**src/rtl/ks_add_arbiter.sv**
```systemverilog
// Round-robin arbiter feeding one shared Kogge-Stone adder with a registered
// result slot; a requester can lock the adder across beats for multi-word adds.
module kogge_stone #(
    parameter int WIDTH = 32
) (
    input  logic [WIDTH-1:0] a,
    input  logic [WIDTH-1:0] b,
    input  logic             cin,
    output logic [WIDTH-1:0] sum,
    output logic             cout
);
    localparam int LV = (WIDTH > 1) ? $clog2(WIDTH) : 1;

    logic [WIDTH-1:0] g;
    logic [WIDTH-1:0] p;
    logic [WIDTH-1:0] gn;
    logic [WIDTH-1:0] pn;
    logic [WIDTH-1:0] carries;

    always_comb begin
        p = a ^ b;
        g = a & b;
        // Fold the carry-in into bit 0 so the prefix tree needs no extra column.
        g[0] = g[0] | (p[0] & cin);
        gn = g;
        pn = p;
        for (int l = 0; l < LV; l++) begin
            gn = g;
            pn = p;
            for (int i = (1 << l); i < WIDTH; i++) begin
                gn[i] = g[i] | (p[i] & g[i - (1 << l)]);
                pn[i] = p[i] & p[i - (1 << l)];
            end
            g = gn;
            p = pn;
        end
        carries = {g[WIDTH-2:0], cin};
        sum     = (a ^ b) ^ carries;
        cout    = g[WIDTH-1];
    end
endmodule

module ks_add_arbiter #(
    parameter int WIDTH = 32,
    parameter int NREQ  = 4
) (
    input  logic                  clk,
    input  logic                  rst,
    input  logic [NREQ-1:0]       req_valid,
    output logic [NREQ-1:0]       req_ready,
    input  logic [NREQ*WIDTH-1:0] req_a,
    input  logic [NREQ*WIDTH-1:0] req_b,
    input  logic [NREQ-1:0]       req_cin,
    input  logic [NREQ-1:0]       req_chain,
    output logic                  rsp_valid,
    input  logic                  rsp_ready,
    output logic [1:0]            rsp_id,
    output logic [WIDTH-1:0]      rsp_sum,
    output logic                  rsp_cout,
    output logic                  dbg_lock
);
    // Handshake: a beat moves on a cycle where req_valid[i] and req_ready[i]
    // are both high; a result moves when rsp_valid and rsp_ready are both high.
    typedef enum logic {ARB = 1'b0, LOCK = 1'b1} state_t;

    state_t           state;
    logic [1:0]       ptr;
    logic [1:0]       owner;
    logic [1:0]       gnt;
    logic [1:0]       ptr_next;
    logic             carry;
    logic             found;
    logic             slot_free;
    logic             accept;
    logic             add_cin;
    logic             add_cout;
    logic [WIDTH-1:0] add_a;
    logic [WIDTH-1:0] add_b;
    logic [WIDTH-1:0] add_sum;

    always_comb begin
        found = 1'b0;
        gnt   = owner;
        if (state == LOCK) begin
            found = req_valid[owner];
        end else begin
            gnt = 2'd0;
            for (int k = 0; k < NREQ; k++) begin
                if (!found && req_valid[(int'(ptr) + k) % NREQ]) begin
                    found = 1'b1;
                    gnt   = 2'((int'(ptr) + k) % NREQ);
                end
            end
        end
    end

    assign slot_free = !rsp_valid || rsp_ready;
    assign accept    = found && slot_free && !rst;
    assign ptr_next  = (int'(gnt) == NREQ - 1) ? 2'd0 : gnt + 2'd1;
    assign dbg_lock  = (state == LOCK);

    always_comb begin
        req_ready = '0;
        if (accept) begin
            req_ready[gnt] = 1'b1;
        end
    end

    assign add_a   = req_a[int'(gnt)*WIDTH +: WIDTH];
    assign add_b   = req_b[int'(gnt)*WIDTH +: WIDTH];
    assign add_cin = (state == LOCK) ? carry : req_cin[gnt];

    kogge_stone #(.WIDTH(WIDTH)) u_adder (
        .a    (add_a),
        .b    (add_b),
        .cin  (add_cin),
        .sum  (add_sum),
        .cout (add_cout)
    );

    always_ff @(posedge clk) begin
        if (rst) begin
            rsp_valid <= 1'b0;
            rsp_sum   <= '0;
            rsp_cout  <= 1'b0;
            rsp_id    <= 2'd0;
            ptr       <= 2'd0;
            state     <= ARB;
            carry     <= 1'b0;
            owner     <= 2'd0;
        end else if (accept) begin
            rsp_valid <= 1'b1;
            rsp_sum   <= add_sum;
            rsp_cout  <= add_cout;
            rsp_id    <= gnt;
            if (req_chain[gnt]) begin
                state <= LOCK;
                owner <= gnt;
                carry <= add_cout;
            end else begin
                // Pointer only moves when the chain (if any) terminates.
                state <= ARB;
                ptr   <= ptr_next;
            end
        end else if (slot_free) begin
            rsp_valid <= 1'b0;
        end
    end
endmodule

```
**config.mk**
```make
export PLATFORM = asap7
export DESIGN_NAME = ks_add_arbiter
export DESIGN_NICKNAME = d
export VERILOG_FILES = /design/src/rtl/ks_add_arbiter.sv
export SDC_FILE = /design/constraint.sdc
export NUM_CORES = 1
export LEC_CHECK = 0
export BUFFER_PORTS_ARGS = -buffer_cell BUFx2_ASAP7_75t_R
export CORE_MARGIN = 2.5
export CORE_UTILIZATION = 49
export CORNER = WC
export DETAILED_ROUTE_END_ITERATION = 12
export PLACE_DENSITY = 0.81
export REMOVE_ABC_BUFFERS = 1
export SYNTH_ARGS = -nofsm -noshare
export SYNTH_HDL_FRONTEND = slang
export SYNTH_SLANG_ARGS = --single-unit
```
**constraint.sdc**
```tcl
# times in ps, capacitances in fF
create_clock -name clk -period 1370 [get_ports clk]
set_input_delay 342.5 -clock clk [delete_from_list [all_inputs] [get_ports clk]]
set_output_delay 342.5 -clock clk [all_outputs]
set_load 1 [all_outputs]
```
# Word level (Yosys, flattened, before mapping)
# Index checks and enable logic that the tools add are counted.
[op_classes]
n_eq_ne = 1
n_mul = 0
bitwise = 365
n_reduce_logical = 18
muxes = 38
shift = 2
order_cmp = 7
div_mod_pow = 0
addsub = 4
[op_table]
columns = ["op", "n"]
rows = [
  ["$shiftx 128x8->32", 2],
  ["$and 1x1->1", 228],
  ["$or 1x1->1", 130],
  ["$xor 32x32->32", 2],
  ["$and 32x32->32", 1],
  ["$mux 1", 23],
  ["$bmux 1 s2", 7],
  ["$lt 3x4->1 const B", 3],
  ["$mux 2", 6],
  ["$lt 2x3->1 const B", 3],
  ["$logic_and 1x1->1", 6],
  ["$reduce_or 2->1", 3],
  ["$logic_not 1->1", 5],
  ["$add 2x1->2 const B", 2],
  ["$add 2x2->2 const B", 2],
  ["$mux 4", 1],
  ["$reduce_and 2->1", 2],
  ["$and 1x1->1 const A", 3],
  ["$demux 1 s2", 1],
  ["$eq 2x1->1 const B", 1],
  ["$ge 2x1->1 const B", 1],
  ["$reduce_bool 2->1", 1],
  ["$logic_or 1x1->1", 1],
  ["$not 1->1", 1],
]
[word_totals]
rom_bits = 0
word_cells = 443
inputBits = 271
latchBits = 0
memories = 0
output_inout_bits = 41
reg_bits = 42
ramBits = 0

# Depth between registers and ports, before layout
# Gate-level depths: netlist (run 1).
[logic_depth]
word_depth = 32
ltp_mapped = 26
mapped_depth_nobuf = 19

# By module
# Synthesis (run 1) repeated with hierarchy kept, for this count alone.
[hier_totals]
hier_cells = 972
hier_area_um2 = 103.882
[by_module_without_submodules]
columns = ["mod", "cells_per_inst", "seq_area_each_um2", "area_per_inst_um2", "instances"]
rows = [
  ["ks_add_arbiter", 709, 12.247, 73.090, 1],
  ["kogge_stone", 263, 0.000, 30.793, 1],
]

# Worst setup path before layout (run 1)
# Ideal clock, no wire load.
[synth_path]
path_type = "input-to-reg"
start = "input port req_valid[3]"
end = "register rsp_sum[22]"
required_time_ps = 1343.2
setup_slack_ps = -22.3
path_buffers = 6
arrival_ps = 1365.4
cell_stages = 24
cell_sequence = "INVx1 OR4x1 AO21x1 AO32x1 BUFx3 BUFx2 BUFx2 BUFx3 BUFx2 OR3x1 AND4x1 AO21x1 FAx1 INVx1 FAx1 INVx1 MAJx2 MAJx2 AO32x1 AO221x2 AOI221x1 XNOR2x1 OA211x2 BUFx6f"
[synth_between]
elab_chain_cells = 28
word_cells_on_any_way = 104
cone_classes = "shift (2); mux (29); bitwise (65); reduce/logical (8)"
[synth_lines]
columns = ["item", "line_no", "rtl"]
rows = [
  ["start, declared", "49", "input logic [NREQ-1:0] req_valid,"],
  ["$bmux 1 s2", "89", "if (!found && req_valid[(int'(ptr) + k) % NREQ]) begin"],
  ["$mux 1 (implied by the code)", "89", ""],
  ["$mux 1", "89", ""],
  ["$mux 1", "84", "if (state == LOCK) begin"],
  ["$logic_not 1->1", "89", ""],
  ["$logic_and 1x1->1", "89", ""],
  ["$mux 1", "89", ""],
  ["$mux 1", "84", ""],
  ["[... 12 more ...]", "-", ""],
  ["$and 1x1->1 or $or 1x1->1 (tied branches)", "31, 24", ""],
  ["$or 1x1->1 or $and 1x1->1 (tied branches)", "31", "gn[i] = g[i] | (p[i] & g[i - (1 << l)]);"],
  ["$and 1x1->1 or $or 1x1->1 (tied branches)", "31", ""],
  ["$or 1x1->1 or $and 1x1->1 (tied branches)", "31", ""],
  ["$and 1x1->1 or $or 1x1->1 (tied branches)", "31", ""],
  ["$or 1x1->1 or $and 1x1->1 (tied branches)", "31", ""],
  ["$or 1x1->1", "31", ""],
  ["$xor 32x32->32", "38", "sum = (a ^ b) ^ carries;"],
  ["end signal, assigned", "133", "rsp_sum <= add_sum;"],
  ["end, declared", "58", "output logic [WIDTH-1:0] rsp_sum,"],
]
# Several ways; a longest one is shown, not always the timed one. The select of a mux whose other input is x is not followed.
# A chain may end at the register's enable or synchronous reset.

# Worst setup path after layout (run 1)
# Same ends and word-level chain as after synthesis.

==> qor.txt, run 1 <==
Worst Path Max Fanout: 15
Reg-to-Reg Start: ptr[0]$_SDFFE_PP0P_
Routed via count: 10,313
RSZ-0062 raised after global routing: false
Grt total ovfl: 0
Final HPWL DP: 2.89 mm
Post-synthesis sequential area ratio: 10.2%
Synth async-reset ratio: 0%
Pre-antenna DRT Iters: 4
Largest net degree at the start of global routing: 69
Port Buffers: 311
Top FF cell, synth: DFFHQNx1
Total Die Area: 426 µm²
Maxcap violations: 0
Die width: 20.6 µm
Detail Route Antenna Nets: 0
Crit path from: req_valid[3]
Setup crit end: rsp_sum[22]$_SDFFE_PP0P_
Clock root cell: BUFx4
Via/cell ratio: 7.70
Hold path cells: 2
Clock Skew: 4.45 ps
Cells after Synth: 986
Dpl cells: 1,332
Synthesis-to-layout area growth: 16.9%
Slew Viols, Final: 0
CTS tree: done
Syn Area/Cell: 0.122 µm²
Final Hold Vio Count: 0
Die height: 20.6 µm
Worst Tran Pin Value: 247 ps
Layout fillers: 1,361
R2R Setup Slk: 356 ps
Most common cell after layout, fill and taps aside: BUFx2
Worst Setup Start Kind: primary input
Clock Pin Slew Worst Setup and Hold Paths: 36 ps
Worst Setup Path Type: primary input to register
Ant diodes: 0
Critical path cell sequence: BUFx2 > INVx1 > OR4x1 > AO21x1 > AO32x2 > OR3x1 > AND4x1 > AO21x1 > FAx1 > INVx1 > FAx1 > INVx1 > MAJx2 > MAJx2 > AO32x1 > AO221x2 > AOI221x1 > XNOR2x1 > OA211x2
CP required: 1431 ps
Hold Path Class: register to register
RR Endpoint: rsp_sum[22]$_SDFFE_PP0P_
First-pass GRT wire length: 5.14 mm
H-tree levels: 2
FP Rows: 57
Floorplan core area: 240 µm²
DRT iter0 DRCs: 226
Number of global-route vias before repair: 9,565
Starting Density: 49.9%
Yosys reg bits: 42
Layout Cells excl Fill: 1,339
CP most frequent cell: INVx1
Netlist cell types: 38
Placed Area: 140 µm²
Wire per inst: 2.60 µm
CTS Buf Count: 5
Fin crit share: 85.8%
Post-layout util: 58.4%
Fin area: 140 µm²
Outcome: completed
CP Capture Type: register
Most frequent cells in the layout: 319 x BUFx2, 130 x AND2x2, 101 x AND4x1
Synthesized area: 120 µm²
Synth warnings: 1
CP peak stage delay: 82 ps
DRC errors left: 0
Io pins: 312
Crit path arrival time: 1237 ps
Post-CTS sizing: 0
Maximum clock frequency: 851 MHz
Clock latency on the worst-skew pair: 82 ps
Slowest-stage cell, CP: AO32x2
Fraction of layout cells with a size suffix above 1: 60.2%
Reg2Reg Depth: 18
Num Clock Sinks: 42
Slew HR: 22.8%
GPL Wtd Cong: 0.584
Post-CTS Setup Bufs: 0
Fin nets: 1,498
Maximum buffer depth of the clock tree: 2
Post-CTS Hold Buffers: 0
Minimum clock period: 1176 ps
GRT Total Usage: 9.25%
Final WL: 3.48 mm
Finish-stage setup viols: 0
cell families (layout without fill, tap and decap cells):
kind of cell    after synthesis  in the layout  synth area share [%]
xor+xnor                     52             52                  6.98
flops                        42             42                  10.2
compound gates              300            300                  39.1
buf+inv                     158            397                  8.84
simple gates                410            410                  32.1
fa+ha+maj                    24             24                  2.75
cells in the mapped netlist (2+ instances only):
cell type	number	area, µm²
BUFx2	69	5.03
AOI221x1	6	1.22
NOR2x1	17	1.49
XNOR2x2	22	3.53
AO221x1	4	0.583
AND3x1	20	1.75
DFFHQNx1	42	12.2
AND2x2	130	11.4
OR2x2	19	1.66
OAI21x1	10	1.17
OA211x2	28	3.27
OA22x2	2	0.292
BUFx3	17	1.49
XNOR2x1	2	0.350
AO21x1	70	6.12
NAND3x1	6	0.962
INVx1	60	2.62
INVx2	3	0.175
NAND2x1	85	7.44
AOI211x1	11	1.92
AO211x2	89	20.8
BUFx6f	8	1.17
AO32x1	9	1.05
XOR2x2	28	4.49
AOI21x1	15	1.75
AND4x1	101	10.3
OA21x2	29	2.96
NOR3x1	5	0.802
OR3x1	19	1.66
FAx1	2	0.408
OR4x1	5	0.510
OA31x2	26	5.69
MAJx2	22	2.89
worst min path at each step:
stage	startpoint	to	slack, ps
after floorplan	rsp_sum[13]$_SDFFE_PP0P_	rsp_sum[13]$_SDFFE_PP0P_	91
after global placement	rsp_sum[13]$_SDFFE_PP0P_	rsp_sum[13]$_SDFFE_PP0P_	94
after detailed placement	rsp_sum[13]$_SDFFE_PP0P_	rsp_sum[13]$_SDFFE_PP0P_	94
after CTS	rsp_sum[13]$_SDFFE_PP0P_	rsp_sum[13]$_SDFFE_PP0P_	95
after global routing	rsp_sum[13]$_SDFFE_PP0P_	rsp_sum[13]$_SDFFE_PP0P_	98
final	rsp_sum[13]$_SDFFE_PP0P_	rsp_sum[13]$_SDFFE_PP0P_	94
flip-flops by register name, summed over array words and instances (netlist names):
register,flops
rsp_cout,1
ptr,2
rsp_valid,1
owner,2
carry,1
dbg_lock,1
rsp_sum,32
rsp_id,2
metrics by stage:
step	hold WS (ps)	worst slack [ps]	setup TNS, ps
after floorplan	90.8	-496	-13470
after global placement	94.1	121	0
after detailed placement	93.9	110	0
after CTS	94.9	200	0
after global routing	98.0	173	0
final	93.9	194	0
metal layers:
| layer | global-route usage, % | wire [µm] | vias up |
|---|---|---|---|
| M3 | 15.9 | 1400 | 728 |
| M5 | 6.44 | 403 | 0 |
| M7 | 0 | 0 | - |
| M1 | - | - | 4054 |
| M2 | 18.0 | 1140 | 5328 |
| M6 | 0 | 0 | 0 |
| M4 | 5.66 | 536 | 203 |
critical path: cells and delay by family:
| kind | cells | cell delay (ps) |
|---|---|---|
| buf+inv | 4 | 120 |
| compound gates | 7 | 394 |
| simple gates | 3 | 153 |
| fa+ha+maj | 4 | 170 |
| xor+xnor | 1 | 52 |
layout make-up:
| class | count | area (µm²) | area share [%] |
|---|---|---|---|
| tap | 114 | 3.32 | 2.37 |
| clock buffer | 6 | 0.627 | 0.447 |
| timing repair buffer | 327 | 24.0 | 17.1 |
| clock inverter | 1 | 0.0729 | 0.0520 |
| multi-input combinational | 786 | 97.1 | 69.3 |
| inverter | 63 | 2.83 | 2.02 |
| sequential | 42 | 12.2 | 8.73 |
Power of run 1 is left out: the tool's default activity adds up to more than one toggle a clock period on the data nets, which glitch-free logic cannot reach.
==> inputs of run 2 (changes only) <==
--- a/config.mk
+++ b/config.mk
@@ -10,8 +10,9 @@
 export CORE_UTILIZATION = 49
 export CORNER = WC
 export DETAILED_ROUTE_END_ITERATION = 12
-export PLACE_DENSITY = 0.81
+export PLACE_DENSITY = 0.79
 export REMOVE_ABC_BUFFERS = 1
+export SLEW_MARGIN = 5
 export SYNTH_ARGS = -nofsm -noshare
 export SYNTH_HDL_FRONTEND = slang
 export SYNTH_SLANG_ARGS = --single-unit
==> qor.txt, run 2 (synthesized netlist as in run 1, its figures left out) <==
Starting Density: 49.9% (unchanged)
H-tree levels: 2 (unchanged)
Outcome: completed
Hold Path Class: register to register
Port Buffers: 311 (unchanged)
Post-CTS Setup Bufs: 0 (unchanged)
Pre-antenna DRT Iters: 4 (unchanged)
Slowest-stage cell, CP: AO32x2
CP peak stage delay: 75 ps (-7 ps)
Floorplan core area: 240 µm² (unchanged)
Fin crit share: 85.1% (-0.76 points)
Hold WS: 93.8 ps (-0.116 ps)
CP Capture Type: register
CTS tree: done
Routed via count: 10,178 (-1.3%)
Number of global-route vias before repair: 9,581 (+0.17%)
Most common cell after layout, fill and taps aside: BUFx2
CTS Buf Count: 5 (unchanged)
Detail Route Antenna Nets: 0 (unchanged)
Via/cell ratio: 7.60 (-1.4%)
CP most frequent cell: INVx1
Wire per inst: 2.54 µm (-2.1%)
Post-CTS Hold Buffers: 0 (unchanged)
Maximum buffer depth of the clock tree: 2 (unchanged)
Crit path buffers/inverters: 4 (unchanged)
Io pins: 312 (unchanged)
Finish-stage setup viols: 0 (unchanged)
Clock Pin Slew Worst Setup and Hold Paths: 41 ps (+5 ps)
Clock latency on the worst-skew pair: 82 ps (about the same)
Worst Setup Path Type: primary input to register
Placed Area: 140 µm² (about the same)
Minimum clock period: 1165 ps (-10.4 ps)
Num Clock Sinks: 42 (unchanged)
Seq. cell area: 12.2 µm² (unchanged)
WL M3: 1.39 mm (-1.1%)
Fin nets: 1,498 (unchanged)
GRT Total Usage: 9.12% (-0.14 points)
GPL Wtd Cong: 0.590 (+0.98%)
RSZ-0062 raised after global routing: false
CP required: 1429 ps (-2 ps)
FP Rows: 57 (unchanged)
Clock Skew: 6.28 ps (+1.83 ps)
Post-layout util: 58.5% (+0.085 points)
Slew HR: 17.5% (-5.3 points)
Worst slack at placement: 119 ps (+9.63 ps)
Maximum clock frequency: 858 MHz (+0.89%)
Synthesis-to-layout area growth: 17.1%
DRT iter0 DRCs: 328 (+45%)
Largest net degree at the start of global routing: 71 (+2.9%)
Die height: 20.6 µm (unchanged)
Crit path arrival time: 1224 ps (-12 ps)
Top delay family on crit path: compound AO/OA/AOI/OAI gates
Worst Path Max Fanout: 10 (-5)
Area of the multi-input gates: 97.1 µm² (unchanged)
Most frequent cells in the layout: 319 x BUFx2, 130 x AND2x2, 101 x AND4x1
Routed wl M4: 533 µm (-0.56%)
Worst Setup Start Kind: primary input
Grt total ovfl: 0 (unchanged)
Layout fillers: 1,367 (+0.44%)
Maxcap violations: 0 (unchanged)
Post-CTS sizing: 0 (unchanged)
Final Hold Vio Count: 0 (unchanged)
Max reg flops: 32 (unchanged)
Die width: 20.6 µm (unchanged)
Clock root cell: BUFx4
Total Die Area: 426 µm² (unchanged)
First-pass GRT wire length: 5.10 mm (-0.72%)
Fraction of layout cells with a size suffix above 1: 60.3% (about the same)
Biggest register: rsp_sum
Worst Tran Pin Value: 264 ps (+17.0 ps)
Fin area: 140 µm² (+0.15%)
Final HPWL DP: 2.85 mm (-1.4%)
Wl on M2: 1.11 mm (-1.9%)
Critical path cell sequence: BUFx2 > INVx1 > OR4x1 > AO21x1 > AO32x2 > OR3x1 > AND4x1 > AO21x1 > FAx1 > INVx1 > FAx1 > INVx1 > MAJx2 > MAJx2 > AO32x1 > AO221x2 > AOI221x1 > XNOR2x1 > OA211x2
DRC errors left: 0 (unchanged)
Slew Viols, Final: 0 (unchanged)
Ant diodes: 0 (unchanged)
Final WL: 3.41 mm (-2.0%)
Final setup margin: 205 ps (+10.4 ps)
## run 2: per-stage QoR
| step | instances | setup TNS, ps |
|---|---|---|
| final | 1340 | 0 |
| after detailed placement | 1332 | 0 |
| after global routing | 1340 | 0 |
| after floorplan | 891 | -13470 |
| after global placement | 1332 | 0 |
| after CTS | 1340 | 0 |
## run 2: final cells by class
cell class	instances	area share, %
timing repair buffer	327	17.1
tap	114	2.37
clock inverter	1	0.0727
multi-input combinational	786	69.2
inverter	63	2.01
sequential	42	8.72
clock buffer	7	0.561
## run 2: path summary, 6_finish.rpt
path | from | end | slack (ps) | cells past startpoint
max | req_valid[3] | rsp_sum[22]$_SDFFE_PP0P_ | 205 | 19
max reg2reg | dbg_lock$_SDFFE_PP0P_ | rsp_sum[26]$_SDFFE_PP0P_ | 352 | 13
min | rsp_sum[13]$_SDFFE_PP0P_ | rsp_sum[13]$_SDFFE_PP0P_ | 94 | 2
min reg2reg | rsp_sum[13]$_SDFFE_PP0P_ | rsp_sum[13]$_SDFFE_PP0P_ | 94 | 2
## run 2: routing by layer
layer | up-vias | global-route usage (%) | part of all wire [%]
M7 | - | 0 | 0
M6 | 0 | 0 | 0
M3 | 681 | 15.8 | 41
M5 | 0 | 5.83 | 11
M1 | 4054 | - | -
M2 | 5243 | 17.6 | 33
M4 | 200 | 6.10 | 16
## run 2: worst reg2reg max path, delay by kind of cell (launching register included)
family                    cells  stage delay, ps
DFF                           1             131
buffers and inverters         2             264
AOI/OAI and AO/OA             7             357
xor gates and xnor gates      1              56
and+or+nand+nor               3             188
Power of run 2 is left out for the same reason.
==> inputs of run 3 (changes only) <==
--- a/config.mk
+++ b/config.mk
@@ -7,10 +7,10 @@
 export LEC_CHECK = 0
 export BUFFER_PORTS_ARGS = -buffer_cell BUFx2_ASAP7_75t_R
 export CORE_MARGIN = 2.5
-export CORE_UTILIZATION = 49
+export CORE_UTILIZATION = 52
 export CORNER = WC
 export DETAILED_ROUTE_END_ITERATION = 12
-export PLACE_DENSITY = 0.79
+export PLACE_DENSITY = 0.8
 export REMOVE_ABC_BUFFERS = 1
 export SLEW_MARGIN = 5
 export SYNTH_ARGS = -nofsm -noshare
==> constraint.sdc (replaced) <==
# times in ps, capacitances in fF
create_clock -name clk -period 1270 [get_ports clk]
set_input_delay 317.5 -clock clk [delete_from_list [all_inputs] [get_ports clk]]
set_output_delay 317.5 -clock clk [all_outputs]
set_load 1 [all_outputs]
==> qor.txt, run 3 (synthesized netlist as in run 1, its figures left out) <==
Slew Viols, Final: 0 (unchanged)
Floorplan core area: 225 µm² (-6.5%)
Ant diodes: 0 (unchanged)
Clock Pin Slew Worst Setup and Hold Paths: 43 ps (+2 ps)
Largest net degree at the start of global routing: 66 (-7.0%)
Routed via count: 10,204 (+0.26%)
First-pass GRT wire length: 5.06 mm (-0.80%)
Layout fillers: 1,346 (-1.5%)
CTS tree: done
Detail Route Antenna Nets: 0 (unchanged)
Max reg flops: 32 (unchanged)
Most frequent cells in the layout: 317 x BUFx2, 130 x AND2x2, 101 x AND4x1
Via/cell ratio: 7.64 (+0.56%)
GPL Wtd Cong: 0.576 (-2.3%)
Port Buffers: 311 (unchanged)
Seq. cell area: 12.2 µm² (unchanged)
Num Clock Sinks: 42 (unchanged)
Clock Skew: 4.80 ps (-1.48 ps)
Worst Path Max Fanout: 16 (+6)
Routed wl M4: 522 µm (-2.1%)
Hold Path Class: register to register
CP Capture Type: register
Wl on M2: 1.04 mm (-6.9%)
Slew HR: 20.9% (+3.5 points)
Crit path arrival time: 1230 ps (+6 ps)
Maxcap violations: 0 (unchanged)
WL M3: 1.44 mm (+4.0%)
Clock root cell: BUFx4
Worst Tran Pin Value: 253 ps (-11.1 ps)
FP Rows: 55 (-3.5%)
CP required: 1350 ps (-79 ps)
Final HPWL DP: 2.86 mm (+0.37%)
H-tree levels: 2 (unchanged)
RSZ-0062 raised after global routing: false
Final Hold Vio Count: 0 (unchanged)
Fin crit share: 90.5%
Total Die Area: 408 µm² (-4.4%)
Starting Density: 53.4% (+3.5 points)
Clock latency on the worst-skew pair: 84 ps (about the same)
Minimum clock period: 1150 ps
Grt total ovfl: 0 (unchanged)
DRC errors left: 0 (unchanged)
Maximum clock frequency: 870 MHz
Pre-antenna DRT Iters: 4 (unchanged)
Fraction of layout cells with a size suffix above 1: 60.4% (+0.082 points)
Finish-stage setup viols: 0 (unchanged)
Die width: 20.2 µm (-2.2%)
Io pins: 312 (unchanged)
DRT iter0 DRCs: 249 (-24%)
Maximum buffer depth of the clock tree: 2 (unchanged)
Post-CTS sizing: 0 (unchanged)
Biggest register: rsp_sum
Worst slack at placement: 38.8 ps (-80.6 ps)
Outcome: completed
Fin nets: 1,498 (unchanged)
Layout Cells excl Fill: 1,336 (-0.30%)
Number of global-route vias before repair: 9,778 (+2.1%)
Most common cell after layout, fill and taps aside: BUFx2
Wire per inst: 2.56 µm (+0.74%)
GRT Total Usage: 9.56% (+0.44 points)
Die height: 20.2 µm (-2.2%)
Synthesis-to-layout area growth: 17.0%
Worst Setup Start Kind: primary input
Final setup margin: 120 ps (-84.6 ps)
Final WL: 3.42 mm (+0.44%)
Post-CTS Setup Bufs: 0 (unchanged)
Post-CTS Hold Buffers: 0 (unchanged)
CTS Buf Count: 5 (unchanged)
Dpl cells: 1,328 (-0.30%)
Worst Setup Path Type: primary input to register
Area of the multi-input gates: 97.1 µm² (unchanged)
## run 3: cell count changes in the layout (fill, tap and decap cells not counted), sizes merged
cell,previous run,this run
BUF,334,332
INV,64,66
## run 3: worst paths after layout
kind                            start                        to  slack, ps  depth (start not counted)
max reg2reg       ptr[1]$_SDFFE_PP0P_  rsp_sum[30]$_SDFFE_PP0P_        258                         19
max                      req_valid[3]  rsp_sum[30]$_SDFFE_PP0P_        120                         20
min          rsp_sum[13]$_SDFFE_PP0P_  rsp_sum[13]$_SDFFE_PP0P_         95                          2
min reg2reg  rsp_sum[13]$_SDFFE_PP0P_  rsp_sum[13]$_SDFFE_PP0P_         95                          2
## run 3: layout make-up
cell class | instances | share of cell area [%]
inverters | 63 | 2.03
clock inverters | 3 | 0.177
clock buffers | 5 | 0.364
multi-input cells | 786 | 69.2
repair buffers | 327 | 17.2
well taps | 110 | 2.29
flip-flops and latches | 42 | 8.73
## run 3: worst max-delay path, cell delays in order
cell and delay [ps]:
BUFx2 29, INVx1 29, OR4x1 71, AO21x1 38, AO32x2 88, OR3x1 56, AND4x1 27, AO21x1 40
FAx1 41, INVx1 34, FAx1 36, INVx1 28, MAJx2 45, MAJx2 50, AO32x1 54, AO221x2 64
AOI221x1 55, BUFx2 54, NOR3x1 18, OR3x1 46
## run 3: per-stage QoR
step | hold WS [ps] | instance area [µm²] | util (%) | TNS [ps]
after CTS | 95.4 | 140 | 62.5 | 0
after global routing | 102 | 140 | 62.5 | 0
after global placement | 93.7 | 140 | 62.1 | 0
final | 95.1 | 140 | 62.5 | 0
after detailed placement | 94.1 | 140 | 62.1 | 0
after floorplan | 90.8 | 112 | - | -16595
## run 3: routing by layer
layer / share of wire [%] / vias to the layer above / track usage, %
M1: - / 4054 / -
M2: 30 / 5265 / 17.1
M3: 42 / 682 / 17.3
M4: 15 / 201 / 6.24
M5: 12 / 2 / 6.83
M6: 0 / 0 / 0
M7: 0 / - / 0
Power of run 3 is left out for the same reason.
